<file path="src/rtl/tail_lights_blink_timer_if.sv">
// Handshake bundle between the tail-light sequencing FSM and its interval timer.
//   clear_timer_dir / clear_timer_haz : FSM -> timer, restart/arm strobes
//   interr_dir      / interr_haz      : timer -> FSM, one-cycle end-of-interval pulses
// master = FSM side, slave = timer side.
interface tail_lights_blink_timer_if;
  logic clear_timer_dir;
  logic clear_timer_haz;
  logic interr_dir;
  logic interr_haz;

  modport master (
    output clear_timer_dir,
    output clear_timer_haz,
    input  interr_dir,
    input  interr_haz
  );

  modport slave (
    input  clear_timer_dir,
    input  clear_timer_haz,
    output interr_dir,
    output interr_haz
  );
endinterface

</file>
<file path="src/rtl/tail_lights_blink_timer.sv">
// Two-channel interval scheduler pacing the tail-light FSM.
// Each channel (direction, hazard) is armed/restarted by its clear strobe and
// emits a registered single-cycle pulse every PERIOD cycles thereafter.
// Ports:
//   clk   : system clock, rising edge
//   reset : asynchronous, active-high
//   bus   : slave side of tail_lights_blink_timer_if
//           (clear_timer_dir/haz in, interr_dir/haz out)
module tail_lights_blink_timer #(
  parameter int unsigned DIR_PERIOD = 25_000_000,
  parameter int unsigned HAZ_PERIOD = 50_000_000
) (
  input  logic                         clk,
  input  logic                         reset,
  tail_lights_blink_timer_if.slave     bus
);

  localparam int unsigned DIR_W = $clog2(DIR_PERIOD);
  localparam int unsigned HAZ_W = $clog2(HAZ_PERIOD);

  localparam logic [DIR_W-1:0] DIR_LAST = DIR_W'(DIR_PERIOD - 1);
  localparam logic [HAZ_W-1:0] HAZ_LAST = HAZ_W'(HAZ_PERIOD - 1);
  localparam logic [DIR_W-1:0] DIR_ONE  = DIR_W'(1);
  localparam logic [HAZ_W-1:0] HAZ_ONE  = HAZ_W'(1);

  typedef enum logic {
    DISARMED = 1'b0,
    COUNTING = 1'b1
  } chan_state_e;

  chan_state_e      dir_state_q, dir_state_d;
  chan_state_e      haz_state_q, haz_state_d;
  logic [DIR_W-1:0] dir_cnt_q, dir_cnt_d;
  logic [HAZ_W-1:0] haz_cnt_q, haz_cnt_d;
  logic             dir_pulse_q, dir_pulse_d;
  logic             haz_pulse_q, haz_pulse_d;

  always_ff @(posedge clk or posedge reset) begin
    if (reset) begin
      dir_state_q <= DISARMED;
      haz_state_q <= DISARMED;
      dir_cnt_q   <= '0;
      haz_cnt_q   <= '0;
      dir_pulse_q <= 1'b0;
      haz_pulse_q <= 1'b0;
    end else begin
      dir_state_q <= dir_state_d;
      haz_state_q <= haz_state_d;
      dir_cnt_q   <= dir_cnt_d;
      haz_cnt_q   <= haz_cnt_d;
      dir_pulse_q <= dir_pulse_d;
      haz_pulse_q <= haz_pulse_d;
    end
  end

  // Direction channel. Clear outranks terminal count, so a restart landing on
  // the terminal edge suppresses that pulse. Pulse defaults low every cycle,
  // which bounds it to a single cycle.
  always_comb begin
    dir_state_d = dir_state_q;
    dir_cnt_d   = '0;
    dir_pulse_d = 1'b0;
    unique case (dir_state_q)
      DISARMED: begin
        if (bus.clear_timer_dir) dir_state_d = COUNTING;
      end
      COUNTING: begin
        if (bus.clear_timer_dir) begin
          dir_cnt_d = '0;
        end else if (dir_cnt_q == DIR_LAST) begin
          dir_cnt_d   = '0;
          dir_pulse_d = 1'b1;
        end else begin
          dir_cnt_d = dir_cnt_q + DIR_ONE;
        end
      end
    endcase
  end

  // Hazard channel: same structure, independent state.
  always_comb begin
    haz_state_d = haz_state_q;
    haz_cnt_d   = '0;
    haz_pulse_d = 1'b0;
    unique case (haz_state_q)
      DISARMED: begin
        if (bus.clear_timer_haz) haz_state_d = COUNTING;
      end
      COUNTING: begin
        if (bus.clear_timer_haz) begin
          haz_cnt_d = '0;
        end else if (haz_cnt_q == HAZ_LAST) begin
          haz_cnt_d   = '0;
          haz_pulse_d = 1'b1;
        end else begin
          haz_cnt_d = haz_cnt_q + HAZ_ONE;
        end
      end
    endcase
  end

  assign bus.interr_dir = dir_pulse_q;
  assign bus.interr_haz = haz_pulse_q;

endmodule

</file>
<file path="src/flat_wrapper.sv">
// flat-port wrapper written by rule: the top's interface ports become plain ports
module tail_lights_blink_timer_flat 
#(
  parameter int unsigned DIR_PERIOD = 25_000_000,
  parameter int unsigned HAZ_PERIOD = 50_000_000
)
  (clk, reset, bus_clear_timer_dir, bus_clear_timer_haz, bus_interr_dir, bus_interr_haz);
  tail_lights_blink_timer_if bus_i ();
  input  logic clk;
  input  logic reset;
  input wire logic [$bits(bus_i.clear_timer_dir)-1:0] bus_clear_timer_dir;
  input wire logic [$bits(bus_i.clear_timer_haz)-1:0] bus_clear_timer_haz;
  output wire logic [$bits(bus_i.interr_dir)-1:0] bus_interr_dir;
  output wire logic [$bits(bus_i.interr_haz)-1:0] bus_interr_haz;
  assign bus_i.clear_timer_dir = bus_clear_timer_dir;
  assign bus_i.clear_timer_haz = bus_clear_timer_haz;
  assign bus_interr_dir = bus_i.interr_dir;
  assign bus_interr_haz = bus_i.interr_haz;
  tail_lights_blink_timer #(.DIR_PERIOD(DIR_PERIOD), .HAZ_PERIOD(HAZ_PERIOD)) u_core (.clk(clk), .reset(reset), .bus(bus_i));
endmodule
</file>
<file path="config.mk">
export PLATFORM = asap7
export DESIGN_NAME = tail_lights_blink_timer_flat
export DESIGN_NICKNAME = d
export VERILOG_FILES = /design/src/rtl/tail_lights_blink_timer_if.sv /design/src/rtl/tail_lights_blink_timer.sv /design/src/flat_wrapper.sv
export SDC_FILE = /design/constraint.sdc
export NUM_CORES = 1
export LEC_CHECK = 0
export BUFFER_PORTS_ARGS = -buffer_cell BUFx2_ASAP7_75t_R
export CAP_MARGIN = 5
export CORE_MARGIN = 1.2
export CORE_UTILIZATION = 51
export CORNER = TC
export DETAILED_ROUTE_END_ITERATION = 12
export GPL_TIMING_DRIVEN = 0
export PLACE_DENSITY = 0.84
export SLEW_MARGIN = 30
export SYNTH_ARGS = -nofsm -noshare
export SYNTH_HDL_FRONTEND = slang
export SYNTH_SLANG_ARGS = --single-unit
</file>
<file path="constraint.sdc">
# times in ps, capacitances in fF
create_clock -name clk -period 325 [get_ports clk]
set_input_delay 32.5 -clock clk [delete_from_list [all_inputs] [get_ports clk]]
set_output_delay 32.5 -clock clk [all_outputs]
set_load 1 [all_outputs]
</file>
==> results of run 1 <==
[worst max-delay path, cell delays in order (launching register included)]
cell	delay [ps]
DFFASRHQNx1	72
OR5x1	54
OR4x1	55
OR5x1	62
XOR2x2	42
AND2x4	18
[where the power goes]
| part | total [W] | internal (W) | switching [W] |
|---|---|---|---|
| clock network | 0.0000978 | 0.0000322 | 0.0000657 |
| logic | 0.0000264 | 0.0000101 | 0.0000163 |
| registers | 0.000114 | 0.000113 | 0.000000986 |
[stage by stage]
step	instance area [sq um]	power [W]	TNS, ps	std cells	hold slack, ps
finish	47.6	0.000239	0	405	10.9
global route	47.6	0.000247	-2.44	405	8.96
CTS	46.6	0.000238	-4.44	393	10.1
detailed placement	44.4	0.000141	-120	369	51.3
global placement	43.9	0.000139	-96.7	367	55.4
floorplan	41.7	0.000136	-1.04	300	33.6
[kinds of logic (layout without fill, tap and decap cells)]
group | count (synthesis) | count (layout) | synth area share, %
AND/OR/NAND/NOR | 142 | 142 | 34.0
buffers and inverters | 16 | 59 | 2.33
XOR/XNOR | 9 | 9 | 3.67
other | 1 | 55 | 0.111
AO/OA/AOI/OAI | 23 | 23 | 6.96
flip-flops | 55 | 55 | 53.0
[state kept, by name, summed over array words and instances (netlist names)]
register / flops
u_core.bus.interr_haz: 1
u_core.haz_cnt_q: 26
u_core.bus.interr_dir: 1
u_core.dir_cnt_q: 25
u_core.haz_state_q: 1
u_core.dir_state_q: 1
[final timing paths]
| check | from | to | slack (ps) |
|---|---|---|---|
| worst max-delay path | u_core.haz_cnt_q[2]$_DFF_PP0_ | u_core.haz_cnt_q[17]$_DFF_PP0_ | 5 |
| worst min-delay path | reset | u_core.haz_cnt_q[6]$_DFF_PP0_ | 11 |
| worst max register to register | u_core.haz_cnt_q[2]$_DFF_PP0_ | u_core.haz_cnt_q[17]$_DFF_PP0_ | 5 |
| worst min register to register | u_core.haz_state_q$_DFF_PP0_ | u_core.haz_state_q$_DFF_PP0_ | 58 |
| max in group asynchronous | reset | u_core.haz_cnt_q[21]$_DFF_PP0_ | 213 |
| min in group clk | bus_clear_timer_haz | u_core.haz_state_q$_DFF_PP0_ | 14 |
[layer usage]
metal,global-route usage (%),vias to the layer above,routed length (um)
M3,13.3,114,346
M2,14.2,1525,234
M5,2.17,0,18
M4,1.45,15,37
M7,0,-,0
M1,-,1009,-
M6,0,0,0
[cell type report]
class,count,share of cell area [%]
clock inverter,2,0.368
inverter,12,1.13
sequential,55,43.8
multi-input combinational,174,36.9
timing repair buffer,36,6.95
tie,55,5.05
clock buffer,6,1.19
buffer,3,0.796
tap,62,3.80
[timing repair]
item | CTS | global route
setup buffers | 11 | 12
cloned | 0 | 0
pin swaps | 9 | 11
endpoints found under the hold margin | 20 | 0
resized for setup | 3 | 0
hold buffers | 6 | 0
endpoints found under the setup margin | 21 | 20
[cells in the mapped netlist (3+ instances only)]
cell type | n | area, sq um
OR2x2 | 14 | 1.22
AND3x2 | 6 | 0.612
NAND2x1 | 31 | 2.71
OA211x2 | 7 | 0.816
AND3x1 | 31 | 2.71
NOR2x1 | 3 | 0.262
DFFASRHQNx1 | 55 | 20.8
INVx1 | 12 | 0.525
OR5x1 | 7 | 0.816
AND2x4 | 6 | 0.875
OR3x1 | 21 | 1.84
OAI21x1 | 15 | 1.75
XOR2x2 | 9 | 1.44
OR4x1 | 20 | 2.04
==> impl_metrics.tcl, run 1 <==
set metrics [dict create \
    synth_area_sq_um 39.4 \
    portBuffers 5 \
    layout_setup_ws_ps 4.90 \
    clockBufferDepth 2 \
    drive_gt1_share_pct 27.1 \
    num_io_pins 6 \
    post-place-ws_ps -19.0 \
    dp_hpwl_um 417 \
    clk_pin_slew_ps 52 \
    end_kind "flip-flop" \
    drcViolationCount 0 \
    regArea_sq_um 20.8 \
    slew_viol_final 0 \
    start_util_pct 54.1 \
    antenna_cells 0 \
    place_congestion 0.566 \
    first_pass_iters 4 \
    pwr_density_cell_mw_per_mm2 5010 \
    crit_type "reg2reg" \
    fill_cells 339 \
    htreeDepth 2 \
    drv_cap 0 \
    numCtsBuffers 5 \
    vias 2663 \
    synthArstFlopShare_pct 100 \
    insertion_delay_ps 62 \
    yosys_most_used_dff "DFFASRHQNx1" \
    fin_crit_sh_pct 98.5 \
    ant_nets 0 \
    vdd.ir_drop.worst_mv 1.80 \
    hp-class "in2async" \
    avgSynthCellArea_sq_um 0.160 \
    nets 346 \
    timing.final.crit_period_ps 320 \
    ctsRootBufferMaster "BUFx2" \
    grt_pass1_wl_mm 1.06 \
    ys_types 21 \
    crit_fanout 5 \
    status "finished clean" \
    area_delta_synth_final_pct 20.9 \
    gr-total-overflow 0 \
    drt_first_iter_violations 52 \
    mostFrequentLayoutCells "55 x DFFASRHQNx1, 55 x TIEHIx1, 31 x NAND2x1, 31 x AND3x1, 24 x BUFx3" \
    synth-seq-cells 55 \
    dieWidth_um 11.2 \
    grt_max_degree 23 \
    worst_setup_path_start_kind "flip-flop" \
    fp.dieH_um 11.2 \
    ys_warn_count 1 \
    multi_input_area_sq_um 17.6 \
    maxSlewHeadroom_pct 77.1 \
    worst_slew_pin_slew_ps 73.3 \
    ys_seq_area_share_pct 53.0 \
    hold_viol 0 \
    fin_skew_ps 7.55 \
    groute.usage.overall_pct 6.39 \
    cts_tree "built" \
    max_freq_mhz 3120 \
    wl_per_cell_um 1.57 \
    critPathRequiredTime_ps 372 \
    coreArea_sq_um 72.8 \
    clock_sink_count 55 \
    utilization_pct 65.4 \
    die-area_sq_um 125 \
    worstRegToRegCells 5 \
    syn_inst 246 \
    via_per_inst 6.58 \
    grt_pass1_vias 2396 \
    cp_data_arrival_time_ps 367 \
    setup_viol 0 \
    drt-total-wl_um 637 \
    row_count 31 \
    p_leak_nw 34.4 \
]
(Power assumes the default switching activity.)
==> run 2: changes to the inputs <==
- CORE_UTILIZATION: 51 -> 50
- PLACE_DENSITY: 0.84 -> 0.83
==> impl_metrics.tcl, run 2 (synthesis gave the netlist of run 1 again) <==
set metrics [dict create \
    status "finished clean" \
    row_count 32 \
    insertion_delay_ps 59 \
    critPathRequiredTime_ps 369 \
    largest_register_ff_count 26 \
    via_per_inst 6.47 \
    slew_viol_final 0 \
    worst_setup_path_start_kind "flip-flop" \
    grt_pass1_vias 2459 \
    nets 351 \
    grt_pass1_wl_mm 1.11 \
    clock_sink_count 55 \
    clk_pin_slew_ps 49 \
    dp_hpwl_um 430 \
    clockBufferDepth 2 \
    crit_slowest_cell "DFFASRHQNx1" \
    start_util_pct 51.8 \
    hp-class "in2reg" \
    placed_cell_area_sq_um 44.5 \
    groute.usage.overall_pct 6.61 \
    coreArea_sq_um 76.0 \
    worst_slew_pin_slew_ps 77.6 \
    critPathBufInv 1 \
    die-area_sq_um 127 \
    setup_viol 0 \
    wl_per_cell_um 1.59 \
    end_kind "flip-flop" \
    ant_nets 0 \
    maxSlewHeadroom_pct 75.8 \
    drive_gt1_share_pct 28.2 \
    fill_cells 343 \
    biggestRegsByFlops "u_core.haz_cnt_q x26, u_core.dir_cnt_q x25" \
    grt.m4_usage_pct 1.45 \
    crit_family "simple AND/OR/NAND/NOR gates" \
    place_congestion 0.578 \
    antenna_cells 0 \
    drcViolationCount 0 \
    fin_skew_ps 6.66 \
    timing.final.crit_period_ps 322 \
    fp.dieH_um 11.3 \
    drt-total-wl_um 656 \
    m3_usage_pct 14.5 \
    htreeDepth 2 \
    grt_max_degree 24 \
    use_m2_pct 14.4 \
    timing.hold.ws_ps 3.35 \
    rsz0062_at_grt "true" \
    crit_type "reg2reg" \
    first_pass_iters 4 \
    drt_first_iter_violations 59 \
    num_io_pins 6 \
    crit_fanout 8 \
    portBuffers 5 \
    hold_viol 0 \
    critPathMaxStageDelay_ps 72 \
    vdd.ir_drop.worst_mv 2.04 \
    drv_cap 0 \
    cts_tree "built" \
    rrSetupSlack_ps 3 \
    p_leak_nw 35.4 \
    dieWidth_um 11.3 \
    max_freq_mhz 3100 \
    vias 2664 \
    mostFrequentLayoutCells "55 x DFFASRHQNx1, 55 x TIEHIx1, 31 x NAND2x1, 31 x AND3x1, 29 x BUFx3" \
    fin_crit_sh_pct 99.2 \
    largest_register "u_core.haz_cnt_q" \
    cp_data_arrival_time_ps 366 \
    pwr_density_cell_mw_per_mm2 4880 \
    gr-max-usage-layer "M3" \
    worstPathCellList "OR5x1, OR4x1, BUFx6f, OR3x1, XOR2x2, AND2x4" \
    ctsRootBufferMaster "BUFx2" \
    numCtsBuffers 5 \
    fin_area_sq_um 48.1 \
    area_delta_synth_final_pct 22.1 \
    gr-total-overflow 0 \
]
==> run 2: metrics by stage <==
stage	util (%)	TNS (ps)	std cells	power (W)	setup slack, ps
floorplan	-	-1.04	300	0.000136	-1.04
global placement	57.8	-102	369	0.000139	-21.3
detailed placement	58.5	-139	371	0.000141	-21.6
CTS	61.4	-5.84	397	0.000234	-3.18
global route	63.2	-19.1	412	0.000242	-6.40
finish	63.2	0	412	0.000235	2.74
==> run 2: per-layer routing <==
metal | up-vias | share of wire [%] | wire [um]
M7 | - | 0 | 0
M6 | 0 | 0 | 0
M5 | 0 | 2.1 | 14
M4 | 14 | 7.2 | 47
M3 | 145 | 54 | 357
M2 | 1486 | 36 | 237
M1 | 1019 | - | -
==> run 2: worst reg2reg max path, stage delays in order (launching register included) <==
cell and delay, ps:
DFFASRHQNx1 72, OR5x1 57, OR4x1 54, BUFx6f 29
OR3x1 38, XOR2x2 39, AND2x4 18
==> run 2: layout make-up <==
class                           instances  area, sq um  share of cell area (%)
Sequential cell                        55         20.8                    43.4
Multi-Input combinational cell        174         17.6                    36.5
Timing Repair Buffer                   41         3.75                    7.79
Tie cell                               55         2.41                    5.00
Tap cell                               64         1.87                    3.88
Clock buffer                            7        0.612                    1.27
Inverter                               12        0.539                    1.12
Buffer                                  3        0.379                   0.789
Clock inverter                          1        0.102                   0.212
==> run 2: what timing repair did <==
action,4_1_cts,5_1_grt
pin swaps,3,13
setup endpoints to repair,21,19
hold buffers,5,1
resized for setup,2,1
hold endpoints to repair,21,1
setup buffers,13,15
==> run 2: final timing paths <==
check	start	endpoint	depth (start not counted)
max	u_core.haz_cnt_q[2]$_DFF_PP0_	u_core.haz_cnt_q[15]$_DFF_PP0_	6
min in group asynchronous	reset	u_core.dir_state_q$_DFF_PP0_	4
min reg2reg	u_core.haz_state_q$_DFF_PP0_	u_core.haz_state_q$_DFF_PP0_	1
max in group asynchronous	reset	u_core.haz_cnt_q[19]$_DFF_PP0_	6
min	bus_clear_timer_dir	u_core.bus.interr_dir$_DFF_PP0_	4
max reg2reg	u_core.haz_cnt_q[2]$_DFF_PP0_	u_core.haz_cnt_q[15]$_DFF_PP0_	6
==> run 2: power breakdown <==
part           internal, W   total, W  switching, W
clock network    0.0000312  0.0000938     0.0000626
registers         0.000113   0.000114   0.000000974
logic            0.0000103  0.0000267     0.0000164
total             0.000155   0.000235     0.0000799
